### config.mk
export PLATFORM = ihp-sg13g2
export DESIGN_NAME = mem_arbiter_rr
export DESIGN_NICKNAME = d
export VERILOG_FILES = /design/src/rtl/mem_arbiter_pkg.sv /design/src/rtl/mem_arbiter_rr_pick.sv /design/src/rtl/mem_arbiter_rr.sv
export SDC_FILE = /design/constraint.sdc
export NUM_CORES = 1
export LEC_CHECK = 0
export BUFFER_PORTS_ARGS = -buffer_cell sg13g2_buf_4
export CAP_MARGIN = 30
export CORE_MARGIN = 20
export CORE_UTILIZATION = 40
export CTS_CLUSTER_SIZE = 4
export DETAILED_ROUTE_END_ITERATION = 7
export PLACE_DENSITY = 0.84
export SLEW_MARGIN = 20
export SYNTH_ARGS = -nofsm -noshare
export SYNTH_HDL_FRONTEND = slang
export SYNTH_SLANG_ARGS = --single-unit
### constraint.sdc
create_clock -name clk -period 1.4 [get_ports clk]
set_input_delay 0.07 -clock clk [delete_from_list [all_inputs] [get_ports clk]]
set_output_delay 0.07 -clock clk [all_outputs]
set_load 0.05 [all_outputs]
### src/rtl/mem_arbiter_pkg.sv
// Shared types and helpers for the round-robin memory arbiter.
// Holds the arbitration mode encoding and the requester-index width helper.
package mem_arbiter_pkg;

  typedef enum logic {
    FREE   = 1'b0,
    LOCKED = 1'b1
  } arb_state_e;

  // Width of a requester index; never narrower than one bit.
  function automatic int idx_nbits(input int n);
    return (n > 1) ? $clog2(n) : 1;
  endfunction

endpackage

### src/rtl/mem_arbiter_rr_pick.sv
// Rotating priority search: first set request at or after ptr, wrapping modulo p_nreqs.
// p_nreqs is a power of two, so the index addition wraps on its own.
module rr_pick
  import mem_arbiter_pkg::*;
#(
  parameter int p_nreqs     = 4,
  parameter int p_idx_nbits = idx_nbits(p_nreqs)
) (
  input  logic [p_nreqs-1:0]     req,
  input  logic [p_idx_nbits-1:0] ptr,
  output logic [p_idx_nbits-1:0] winner,
  output logic                   found
);

  logic [p_idx_nbits-1:0] idx;

  always_comb begin
    winner = '0;
    found  = 1'b0;
    idx    = '0;
    for (int k = 0; k < p_nreqs; k++) begin
      idx = ptr + p_idx_nbits'(k);
      if (!found && req[idx]) begin
        winner = idx;
        found  = 1'b1;
      end
    end
  end

endmodule

### src/rtl/mem_arbiter_rr.sv
// Round-robin arbiter sharing one single-port memory between p_nreqs requesters,
// with bounded lock bursts. Optional stall counter under MEM_ARBITER_RR_STATS_EN.
module mem_arbiter_rr
  import mem_arbiter_pkg::*;
#(
  parameter int p_nreqs      = 4,
  parameter int p_addr_nbits = 4,
  parameter int p_data_nbits = 8,
  parameter int p_max_burst  = 4
) (
  input  logic                              clk,
  input  logic                              reset,
  input  logic [p_nreqs-1:0]                req,
  input  logic [p_nreqs-1:0]                req_lock,
  input  logic [p_nreqs-1:0]                req_wen,
  input  logic [p_nreqs*p_addr_nbits-1:0]   req_addr,
  input  logic [p_nreqs*p_data_nbits-1:0]   req_wdata,
  output logic [p_nreqs-1:0]                grant,
  output logic [$clog2(p_nreqs)-1:0]        grant_id,
  output logic                              mem_en,
  output logic                              mem_wen,
  output logic [p_addr_nbits-1:0]           mem_addr,
  output logic [p_data_nbits-1:0]           mem_wdata
`ifdef MEM_ARBITER_RR_STATS_EN
  ,
  output logic [15:0]                       stall_count
`endif
);

  localparam int IW = idx_nbits(p_nreqs);
  localparam int BW = $clog2(p_max_burst + 1);
  localparam logic [BW-1:0] MAX_BURST = BW'(p_max_burst);

  arb_state_e    state_q, state_d;
  logic [IW-1:0] ptr_q, ptr_d;
  logic [IW-1:0] owner_q, owner_d;
  logic [BW-1:0] burst_q, burst_d;

  logic [IW-1:0] pick_idx;
  logic          pick_found;
  logic          owner_hold;
  logic [IW-1:0] win_idx;
  logic          win_valid;
  logic [BW-1:0] burst_try;

  rr_pick #(
    .p_nreqs     (p_nreqs),
    .p_idx_nbits (IW)
  ) u_pick (
    .req    (req),
    .ptr    (ptr_q),
    .winner (pick_idx),
    .found  (pick_found)
  );

  // A locked owner that drops req loses the lock in the same cycle.
  assign owner_hold = (state_q == LOCKED) && req[owner_q];
  assign win_idx    = owner_hold ? owner_q : pick_idx;
  assign win_valid  = owner_hold || pick_found;

  // Decode the winner into a one-hot grant and mux its memory request.
  always_comb begin
    // NOTE: every output of a combinational block gets a default first so no latch is inferred.
    grant     = '0;
    mem_wen   = 1'b0;
    mem_addr  = '0;
    mem_wdata = '0;
    for (int i = 0; i < p_nreqs; i++) begin
      if (win_valid && (win_idx == IW'(i))) begin
        grant[i]  = 1'b1;
        mem_wen   = req_wen[i];
        mem_addr  = req_addr[i*p_addr_nbits +: p_addr_nbits];
        mem_wdata = req_wdata[i*p_data_nbits +: p_data_nbits];
      end
    end
  end

  assign mem_en   = win_valid;
  assign grant_id = win_valid ? win_idx : '0;

  always_comb begin
    state_d   = FREE;
    ptr_d     = ptr_q;
    owner_d   = owner_q;
    burst_d   = '0;
    burst_try = owner_hold ? (burst_q + BW'(1)) : BW'(1);
    if (win_valid) begin
      if (req_lock[win_idx] && (burst_try < MAX_BURST)) begin
        state_d = LOCKED;
        owner_d = win_idx;
        burst_d = burst_try;
      end else begin
        ptr_d = win_idx + IW'(1);
      end
    end
  end

  always_ff @(posedge clk) begin
    // NOTE: sequential state uses non-blocking assignments so all registers update together.
    if (reset) begin
      state_q <= FREE;
      ptr_q   <= '0;
      owner_q <= '0;
      burst_q <= '0;
    end else begin
      state_q <= state_d;
      ptr_q   <= ptr_d;
      owner_q <= owner_d;
      burst_q <= burst_d;
    end
  end

`ifdef MEM_ARBITER_RR_STATS_EN
  logic        stall;
  logic [15:0] stall_q;

  // Any requester left waiting this cycle, locked burst or not.
  assign stall = |(req & ~grant);

  always_ff @(posedge clk) begin
    if (reset) begin
      stall_q <= '0;
    end else if (stall && (stall_q != 16'hFFFF)) begin
      stall_q <= stall_q + 16'd1;
    end
  end

  assign stall_count = stall_q;
`endif

endmodule

### ihp-sg13g2_excerpts/config.mk
# Some lines of ihp-sg13g2/config.mk
# A value set with ?= is a default, which the design's own settings replace.
export DONT_USE_CELLS += \
sg13g2_lgcp_1 \
sg13g2_sighold \
sg13g2_slgcp_1 \
sg13g2_dfrbp_2
export CORE_MARGIN ?= 17.5
export PLACE_DENSITY ?= 0.65
export MIN_ROUTING_LAYER    ?= Metal2
export MAX_ROUTING_LAYER    ?= Metal5
### ihp-sg13g2_excerpts/tech.lef
# Some lines of ihp-sg13g2/lef/sg13g2_tech.lef
LAYER Metal2
  TYPE ROUTING ;
  DIRECTION VERTICAL ;
  PITCH 0.48 ;
  WIDTH 0.20 ;
END Metal2
LAYER Metal3
  TYPE ROUTING ;
  DIRECTION HORIZONTAL ;
  PITCH 0.42 ;
  WIDTH 0.20 ;
END Metal3
LAYER Metal4
  TYPE ROUTING ;
  DIRECTION VERTICAL ;
  PITCH 0.48 ;
  WIDTH 0.20 ;
END Metal4
LAYER Metal5
  TYPE ROUTING ;
  DIRECTION HORIZONTAL ;
  PITCH 0.42 ;
  WIDTH 0.20 ;
END Metal5
# Some lines of ihp-sg13g2/lef/sg13g2_stdcell.lef
SITE CoreSite
  CLASS CORE ;
  SIZE 0.48 BY 3.78 ;
END CoreSite
### ihp-sg13g2_excerpts/setRC.tcl
# Some lines of ihp-sg13g2/setRC.tcl
# kohm/um and pF/um, for estimates until the routed wires are extracted.
set_layer_rc -layer Metal2 -resistance 2.53519E-03 -capacitance 1.69121E-04
set_layer_rc -layer Metal3 -resistance 1.54329E-03 -capacitance 1.82832E-04
set_layer_rc -layer Metal4 -resistance 6.31424E-04 -capacitance 1.66454E-04
set_layer_rc -layer Metal5 -resistance 6.84051E-04 -capacitance 8.57431E-05
set_wire_rc -signal -resistance 2.07259E-03 -capacitance 1.73072E-04
set_wire_rc -clock -resistance 2.48603E-03 -capacitance 1.44812E-04
### ihp-sg13g2_excerpts/cells.lib
/* Excerpt of the cell library that the flow read, with its values unchanged. It holds, for a
   selection of cell families, the type with the most total area after synthesis of run 1. It also
   covers part of the worst setup path after layout of run 1. Some of that path's arcs have their
   delay table, with only the index points near the path's slews and loads. Where several tables fit
   an arc's edges, the slowest sets its delay; tables that set no delay on this path are left out.
   Other cells, attributes and tables are omitted. */
/* ihp-sg13g2/lib/sg13g2_stdcell_typ_1p20V_25C.lib */
library (sg13g2_stdcell_typ_1p20V_25C) {
  delay_model : table_lookup;
  capacitive_load_unit (1,pf);
  leakage_power_unit : "1pW";
  time_unit : "1ns";
  voltage_unit : "1V";
  nom_temperature : 25;
  nom_voltage : 1.2;
  operating_conditions (sg13g2_stdcell_typ_1p20V_25C) {
    process : 1;
    temperature : 25;
    voltage : 1.2;
  }
  lu_table_template (TIMING_DELAY_7x7ds1) {
    variable_1 : input_net_transition;
    variable_2 : total_output_net_capacitance;
  }
  cell (sg13g2_a21oi_1) {
    area : 9.072;
    cell_leakage_power : 114.477;
    pin (Y) {
      direction : "output";
      function : "!((A1*A2)+B1)";
      max_capacitance : 0.3;
    }
    pin (A1) {
      direction : "input";
      capacitance : 0.00301392;
    }
    pin (A2) {
      direction : "input";
      capacitance : 0.00304949;
    }
    pin (B1) {
      direction : "input";
      capacitance : 0.00287829;
    }
  }
  cell (sg13g2_a221oi_1) {
    area : 14.5152;
    pin (Y) {
      direction : "output";
      function : "!((A1*A2)+(B1*B2)+C1)";
      max_capacitance : 0.3;
      timing () {
        related_pin : "B2";
        timing_sense : negative_unate;
        timing_type : combinational;
        when : "(A1 * !A2 * B1 * !C1)";
        cell_rise (TIMING_DELAY_7x7ds1) {
          index_1 ("0.0186, 0.0966");
          index_2 ("0.001, 0.0234, 0.039");
          values ( \
            "0.107336, 0.3069, 0.444153", \
            "0.136267, 0.33759, 0.475176" \
          );
        }
      }
    }
    pin (A1) {
      direction : "input";
      capacitance : 0.00296655;
    }
    pin (A2) {
      direction : "input";
      capacitance : 0.00300247;
    }
    pin (B1) {
      direction : "input";
      capacitance : 0.00292453;
    }
    pin (B2) {
      direction : "input";
      capacitance : 0.00302059;
    }
    pin (C1) {
      direction : "input";
      capacitance : 0.0028559;
    }
  }
  cell (sg13g2_and2_1) {
    area : 9.072;
    cell_leakage_power : 137.61;
    pin (X) {
      direction : "output";
      function : "(A*B)";
      max_capacitance : 0.3;
    }
    pin (A) {
      direction : "input";
      capacitance : 0.00254256;
    }
    pin (B) {
      direction : "input";
      capacitance : 0.00253612;
    }
  }
  cell (sg13g2_dfrbpq_1) {
    area : 48.9888;
    cell_leakage_power : 510.516;
    pin (Q) {
      direction : "output";
      function : "IQ";
      max_capacitance : 0.3;
    }
    pin (CLK) {
      direction : "input";
      capacitance : 0.00276968;
    }
    pin (D) {
      direction : "input";
      capacitance : 0.00141962;
    }
    pin (RESET_B) {
      direction : "input";
      capacitance : 0.00508666;
    }
    ff (IQ,IQN) {
      clear : "RESET_B'";
      clocked_on : "CLK";
      next_state : "D";
    }
  }
  cell (sg13g2_dfrbpq_2) {
    area : 50.8032;
    pin (Q) {
      direction : "output";
      function : "IQ";
      max_capacitance : 0.6;
      timing () {
        related_pin : "CLK";
        timing_sense : non_unate;
        timing_type : rising_edge;
        cell_rise (TIMING_DELAY_7x7ds1) {
          index_1 ("0.0186, 0.0966");
          index_2 ("0.001, 0.0468");
          values ( \
            "0.167479, 0.239245", \
            "0.205028, 0.276785" \
          );
        }
      }
    }
    pin (CLK) {
      direction : "input";
      capacitance : 0.00277906;
    }
    pin (D) {
      direction : "input";
      capacitance : 0.00142328;
    }
    pin (RESET_B) {
      direction : "input";
      capacitance : 0.00513072;
    }
    ff (IQ,IQN) {
      clear : "RESET_B'";
      clocked_on : "CLK";
      next_state : "D";
    }
  }
  cell (sg13g2_mux4_1) {
    area : 38.1024;
    cell_leakage_power : 464.975;
    pin (X) {
      direction : "output";
      function : "(A0*(!S0*!S1))+(A1*(S0*!S1))+(A2*(!S0*S1))+(A3*(S0*S1))";
      max_capacitance : 0.3;
      timing () {
        related_pin : "S0";
        timing_sense : negative_unate;
        timing_type : combinational;
        when : "(A2 * !A3 * S1)";
        cell_fall (TIMING_DELAY_7x7ds1) {
          index_1 ("0.0186, 0.0966");
          index_2 ("0.001, 0.0234");
          values ( \
            "0.194835, 0.275779", \
            "0.234428, 0.315231" \
          );
        }
      }
    }
    pin (A0) {
      direction : "input";
      capacitance : 0.0027824;
    }
    pin (A1) {
      direction : "input";
      capacitance : 0.00275974;
    }
    pin (A2) {
      direction : "input";
      capacitance : 0.00278105;
    }
    pin (A3) {
      direction : "input";
      capacitance : 0.00284281;
    }
    pin (S0) {
      direction : "input";
      capacitance : 0.00824878;
    }
    pin (S1) {
      direction : "input";
      capacitance : 0.00501805;
    }
  }
  cell (sg13g2_nand2_2) {
    area : 10.8864;
    pin (Y) {
      direction : "output";
      function : "!(A*B)";
      max_capacitance : 0.6;
      timing () {
        related_pin : "A";
        timing_sense : negative_unate;
        timing_type : combinational;
        cell_rise (TIMING_DELAY_7x7ds1) {
          index_1 ("0.0966, 0.174");
          index_2 ("0.001, 0.0468");
          values ( \
            "0.0389719, 0.129352", \
            "0.0479238, 0.162963" \
          );
        }
      }
    }
    pin (A) {
      direction : "input";
      capacitance : 0.00559162;
    }
    pin (B) {
      direction : "input";
      capacitance : 0.00571313;
    }
  }
}
---- The excerpt's cells in the synthesized netlist of run 1 ----
cells by type
  library cell      number  area (µm²)
  mux4_1            14      533.4
  dfrbpq_1          8       391.9
  and2_1            18      163.3
  a21oi_1           9       81.6
  a221oi_1          4       58.1
  nand2_2           1       10.9
  other types (21)  70      678.5
  total             124     1917.7

---- Worst setup path after layout of run 1, arc by arc ----
With extracted wires. A load is pins plus wire; the timer also models wire resistance, so a delay can differ from the table's value at that load.
start of the path
  path type ............................... reg2reg
  clock arrival at the launching flip-flop .. 0.1564 ns
arc by arc
  library cell  pins      transitions   wire delay to the input (ns)  slew at the input (ns)  output load (pF)  arc delay (ns)  output arrival (ns)
  dfrbpq_2      CLK -> Q  rise -> rise  0.0000                        0.0510                  0.0199            0.2126          0.3689
  mux2_1        S -> X    rise -> fall  0.0003                        0.0527                  0.0083            0.1747          0.5439
  a22oi_1       A2 -> Y   fall -> rise  0.0001                        0.0487                  0.0110            0.1320          0.6760
  nand3b_1      B -> Y    rise -> fall  0.0001                        0.1281                  0.0122            0.1630          0.8391
  nand2_2       A -> Y    fall -> rise  0.0001                        0.1306                  0.0369            0.1217          0.9609
  buf_4         A -> X    rise -> rise  0.0009                        0.1055                  0.0109            0.1242          1.0860
  mux4_1        S0 -> X   rise -> fall  0.0001                        0.0318                  0.0139            0.2479          1.3340
  buf_1         A -> X    fall -> fall  0.0002                        0.0716                  0.0061            0.0878          1.4219
  a221oi_1      B2 -> Y   fall -> rise  0.0001                        0.0297                  0.0023            0.1232          1.5452
at the end point
  arrival ................................. 1.5452 ns
  required time ........................... 1.4229 ns
  path slack .............................. -0.1223 ns

==> run summary, run 1 <==
setup ws final = -0.122 ns
Skew-Pair Late Insertion Delay = 0.16 ns
Avg Cell Area, Syn = 15.5 um2
initial antenna violation count = 0
Max Fclk = 657 MHz
routed len/inst = 31.5 um
highest cell delay on the worst timing path = 0.25 ns
hold crit path type = input pin to flop
Routed Antenna Nets = 0
CP delay by family, top = multiplexers
register clock-pin slew on the reported worst setup and hold paths = 0.06 ns
Clock Tree Buf Depth = 2
Max-slew headroom = 0.915
final setup vio count = 18
Port Buffers = 81
io pins = 82
die area = 0.0119 mm2
leakage = 0.0980 uW
Initial DRC Count = 70
crit path kind = flop to flop
GPL Wtd Cong = 0.554
H-Tree Level Count = 1
unrepaired setup endpoints after global routing = yes
fin. max-slew vios = 0
diode count = 0
CP Data Arrival Time = 1.55 ns
number of max-cap violations = 0
Critical Path Fanout Max = 5
Crit-path slowest cell = mux4_1
largest net degree at the start of global routing = 9
global-route usage over all layers = 0.0793
row count = 17
sequential fraction of the synthesis area = 0.204
clk_skew = 0.00862 ns
initial cell density of the core = 0.435
CORE AREA = 0.00441 mm2
CTS tree = done
non-filler cells, final = 231
root buffer cell = buf_2
status = finished with violations
max-fanout violation count = 0
ratio of cells with drive above 1 in the final layout = 0.450
Final period util = 1.09
Post-Route WL = 7270 um
Tightest Pin Transition = 0.214 ns
setup TNS = -1.76 ns
data required time of the worst path = 1.42 ns
Syn Std Cell Area = 0.00192 mm2
placed cells = 217
unique cell type count in the Yosys netlist = 27
Critical path buffers and inverters = 2
First-pass DRT Iterations = 4
first-pass GRT wire length = 10,200 um
CTS sink count = 8
min Tclk post-route = 1.52 ns
vias = 1,382
vias in the first global route = 1,351
grt ovf = 0
Die Wd = 109 um
failing checks = negative setup slack
final hold violation count = 0
maximum vdd drop = 5.15 mV
die height = 109 um
Well Taps = 0
CP cell instances = mux2_1 > a22oi_1 > nand3b_1 > nand2_2 > buf_4 > mux4_1 > buf_1 > a221oi_1
CTS buffer count = 3
Via-to-Cell Ratio = 5.98
count of warnings emitted by yosys = 1
hpwl dp = 5970 um
Design Power = 2770 uW
Fill cells = 171
synthesis-stage register bit count = 8
nets = 294
P&R area growth vs syn = 82.9%
pwr/cell area = 790 mW/mm2
critical path startpoint category = flop
CP Capture Type = flop
Post-Synthesis Cells = 124
DRC = 0
## report_power, final
part / internal, uW / total (uW) / switching [uW]
sequential: 396 / 431 / 34.6
clock: 50.5 / 110 / 59.0
combinational: 1170 / 2230 / 1060
## registers in the layout, indices dropped and copies added (netlist names)
| name | count |
|---|---|
| ptr_q | 2 |
| burst_q | 3 |
| state_q | 1 |
| owner_q | 2 |
## layer usage
metal | vias up | routed length, um | GRT usage
Metal3 | 45 | 2130 | 0.0883
Metal5 | - | 0 | 0
Metal4 | 0 | 315 | 0
Metal1 | 685 | - | -
Metal2 | 652 | 4830 | 0.251
## cells by family (layout without fill, tap and decap cells)
logic type / count (synthesis) / after routing / synth area share
other cells: 2 / 9 / 0.00757
compound gates: 27 / 27 / 0.150
xor+xnor: 3 / 3 / 0.0227
simple gates: 55 / 55 / 0.259
mux: 16 / 16 / 0.297
buf+inv: 13 / 113 / 0.0587
flops: 8 / 8 / 0.204
## final timing paths
kind / startpoint / end / slack (ns) / depth (start not counted)
setup / recovery: owner_q[1]$_SDFFE_PP0P_ / owner_q[1]$_SDFFE_PP0P_ / -0.12 / 8
hold / removal: reset / owner_q[0]$_SDFFE_PP0P_ / 0.06 / 2
setup reg to reg: owner_q[1]$_SDFFE_PP0P_ / owner_q[1]$_SDFFE_PP0P_ / -0.12 / 8
hold reg to reg: owner_q[0]$_SDFFE_PP0P_ / owner_q[0]$_SDFFE_PP0P_ / 0.34 / 2
## Yosys cell counts (all sizes together)
cell type / n / area, um2
and2: 18 / 163
mux4: 14 / 533
a21oi: 9 / 81.6
nand2: 9 / 68.9
dfrbpq: 8 / 392
nand2b: 8 / 78.0
inv: 7 / 38.1
nor2: 7 / 50.8
o21ai: 7 / 63.5
buf: 6 / 74.4
a21o: 5 / 63.5
a221oi: 4 / 58.1
nor4: 4 / 43.5
nor2b: 3 / 27.2
nor3: 3 / 27.2
a22oi: 2 / 21.7
mux2: 2 / 36.3
nand3b: 2 / 25.4
xnor2: 2 / 29.0
or3: 1 / 12.7
tiehi: 1 / 7.26
tielo: 1 / 7.26
xor2: 1 / 14.5
## cell usage in the layout, fill, tap and decap left out, drive strengths merged
cell type	n
o21ai	7
buf	106
a221oi	4
nor3	3
tielo	1
nand2b	8
inv	7
nor4	4
xnor2	2
nor2b	3
a21oi	9
or3	1
nand2	9
and2	18
a21o	5
nor2	7
mux2	2
dfrbpq	8
tiehi	8
mux4	14
nand3b	2
a22oi	2
xor2	1
## stage by stage
step	utilization	hold slack [ns]	setup slack, ns	area [um2]
final	0.795	0.0596	-0.122	3510
after global routing	0.795	0.0612	-0.205	3510
after CTS	0.752	0.0555	-0.0917	3320
after detailed placement	0.724	0.231	-0.0504	3190
after global placement	0.724	0.227	0.0694	3190
after floorplan	-	0.123	-0.0211	2010
## area by class of cell
type                    count  area [um2]  share of cell area
clock buffers               4        34.5             0.00983
inverters                   7        39.9              0.0114
multi-input cells         101        1450               0.412
flip-flops and latches      8         397               0.113
tie cells                   9        65.3              0.0186
repair buffers            102        1520               0.435
## what timing repair did
item,in CTS,in global routing
resized for setup,8,19
gates cloned,0,0
pin swaps,4,4
setup buffers,6,4
endpoints found under the setup margin,16,23
hold buffers,0,0
No activity file was read; power rests on OpenSTA's default activity.
==> run 2, diff against run 1 <==
Settings changed: HOLD_SLACK_MARGIN from default to 0.1.
==> run 2 against run 1 <==
Net effect: the run still ends with negative setup slack unresolved; global-route usage about the same; sequential power about the same; via count decreased by 0.36%; flip-flop and latch count unchanged.
==> run summary, run 2 (synthesis gave the netlist of run 1 again) <==
Critical path buffers and inverters = 2 (unchanged)
First-pass DRT Iterations = 4 (unchanged)
hold crit path type = input pin to flop
diode count = 0 (unchanged)
CTS tree = done
Critical Path Fanout Max = 8 (+3)
Post-Route WL = 7270 um (about the same)
worst r2r src = owner_q[1]$_SDFFE_PP0P_
CP Data Arrival Time = 1.46 ns (-0.09 ns)
Worst Reg-to-Reg Cells = 7 (-1)
Routed Antenna Nets = 0 (unchanged)
Biggest register = burst_q
Max Fclk = 653 MHz (-0.62%)
DRC = 0 (unchanged)
setup slack, reg-to-reg = -0.06 ns (+0.06 ns)
GPL Wtd Cong = 0.554 (unchanged)
nets = 294 (unchanged)
final setup vio count = 17 (-1)
P&R area growth vs syn = 83.0% (about the same)
CTS buffer count = 3 (unchanged)
Core Util, Final = 0.796 (about the same)
root buffer cell = buf_2
maximum vdd drop = 5.18 mV (+0.48%)
critical path startpoint category = flop
number of max-cap violations = 0 (unchanged)
vias = 1,377 (-0.36%)
initial antenna violation count = 0 (unchanged)
Setup crit start = owner_q[1]$_SDFFE_PP0P_
max-fanout violation count = 0 (unchanged)
status = finished with violations
grt ovf = 0 (unchanged)
row count = 17 (unchanged)
leakage = 0.0977 uW (-0.37%)
register clock-pin slew on the reported worst setup and hold paths = 0.06 ns (about the same)
Via-to-Cell Ratio = 5.96 (-0.36%)
leading registers by flop count = burst_q x3, owner_q x2, ptr_q x2
reg2reg end = burst_q[1]$_SDFF_PP0_
clk_skew = 0.00722 ns (-0.00140 ns)
CP endpoint = mem_addr[3]
vias in the first global route = 1,354 (+0.22%)
failing checks = negative setup slack
ratio of cells with drive above 1 in the final layout = 0.446 (-0.00433)
global-route usage over all layers = 0.0792 (-0.0000858)
min Tclk post-route = 1.53 ns (+0.00948 ns)
Port Buffers = 81 (unchanged)
data required time of the worst path = 1.33 ns (-0.09 ns)
first-pass GRT wire length = 10,200 um (-0.15%)
fin. max-slew vios = 0 (unchanged)
Well Taps = 0 (unchanged)
unrepaired setup endpoints after global routing = yes
pwr/cell area = 785 mW/mm2 (-0.63%)
die area = 0.0119 mm2 (unchanged)
CTS sink count = 8 (unchanged)
Tightest Pin Transition = 0.215 ns (+0.000953 ns)
hpwl dp = 5970 um (unchanged)
largest net degree at the start of global routing = 9 (unchanged)
Max-slew headroom = 0.914 (about the same)
Crit-path slowest cell = mux4_1
max reg flops = 3 (unchanged)
highest cell delay on the worst timing path = 0.25 ns (about the same)
Skew-Pair Late Insertion Delay = 0.16 ns (about the same)
CP cell instances = mux2_1 > a22oi_1 > nand3b_1 > nand2_2 > buf_8 > mux4_1 > buf_8
Initial DRC Count = 119 (+70%)
Crit path depth = 7 (-1)
most frequent cells in the layout = buf_4, and2_1, buf_8, buf_1, mux4_1
final hold violation count = 0 (unchanged)
worst hold slack = 0.185 ns (+0.125 ns)
Final period util = 1.09 (+0.00677)
CORE AREA = 0.00441 mm2 (unchanged)
crit path kind = flop to output pin
die height = 109 um (unchanged)
CP Capture Type = output pin
most common cell after layout, fill and taps aside = buf_4
CP delay by family, top = multiplexers
CP most frequent cell = buf_8
io pins = 82 (unchanged)
initial cell density of the core = 0.435 (unchanged)
setup ws final = -0.132 ns (-0.00948 ns)
Clock Tree Buf Depth = 2 (unchanged)
H-Tree Level Count = 1 (unchanged)
Die Wd = 109 um (unchanged)
routed len/inst = 31.5 um (about the same)
run 2: timing repair:
action                                  4_1_cts  5_1_grt
endpoints found under the hold margin         7        0
setup buffers                                 6        3
endpoints found under the setup margin       16       23
gates resized for setup                       8       19
pin swaps                                     4        6
hold buffers                                  1        0
run 2: cell type report:
type                       count  area (um2)
sequential                     8         397
fill                         174         902
clock buffer                   4        34.5
multi-input combinational    101        1450
timing repair buffer         102        1530
inverter                       7        39.9
tie                            9        65.3
run 2: how the worst min path moves through the flow:
| stage | start | end | slack, ns | cells past startpoint |
|---|---|---|---|---|
| floorplan | reset | owner_q[0]$_SDFFE_PP0P_ | 0.12 | 1 |
| global placement | reset | owner_q[0]$_SDFFE_PP0P_ | 0.23 | 2 |
| detailed placement | reset | owner_q[0]$_SDFFE_PP0P_ | 0.23 | 2 |
| CTS | req_lock[3] | ptr_q[1]$_SDFFE_PP0P_ | 0.17 | 4 |
| global route | req_lock[3] | ptr_q[1]$_SDFFE_PP0P_ | 0.19 | 4 |
| finish | req_lock[3] | ptr_q[1]$_SDFFE_PP0P_ | 0.18 | 4 |
run 2: per-stage QoR:
step / total power [uW] / worst slack (ns) / setup TNS (ns) / instances / cell area, um2
6_report: 2750 / -0.132 / -1.77 / 231 / 3510
3_3_place_gp: 2260 / 0.0694 / 0 / 217 / 3190
3_5_place_dp: 2300 / -0.0504 / -0.0517 / 217 / 3190
4_1_cts: 2500 / -0.0917 / -0.968 / 228 / 3330
5_1_grt: 2870 / -0.215 / -3.28 / 231 / 3510
2_1_floorplan: 1750 / -0.0211 / -0.129 / 131 / 2010
run 2: power breakdown:
part | total (uW) | switching, uW | internal (uW)
sequential | 430 | 33.4 | 396
clock | 110 | 59.2 | 50.6
combinational | 2210 | 1060 | 1160
total | 2750 | 1150 | 1600
run 2: worst reg2reg max path, stage delays in order, from the launching register on:
cell and delay (ns):
dfrbpq_2 0.21, mux2_1 0.18, a22oi_1 0.12, nand2b_2 0.13
nand2_2 0.13, mux4_1 0.26, nand2b_2 0.10, nor4_2 0.18
run 2: routing by layer:
| metal | GRT usage | part of all wire | routed length [um] | vias to the layer above |
|---|---|---|---|---|
| Metal5 | 0 | 0 | 0 | - |
| Metal4 | 0 | 0.050 | 366 | 0 |
| Metal3 | 0.0883 | 0.29 | 2100 | 51 |
| Metal2 | 0.250 | 0.66 | 4800 | 642 |
| Metal1 | - | - | - | 684 |
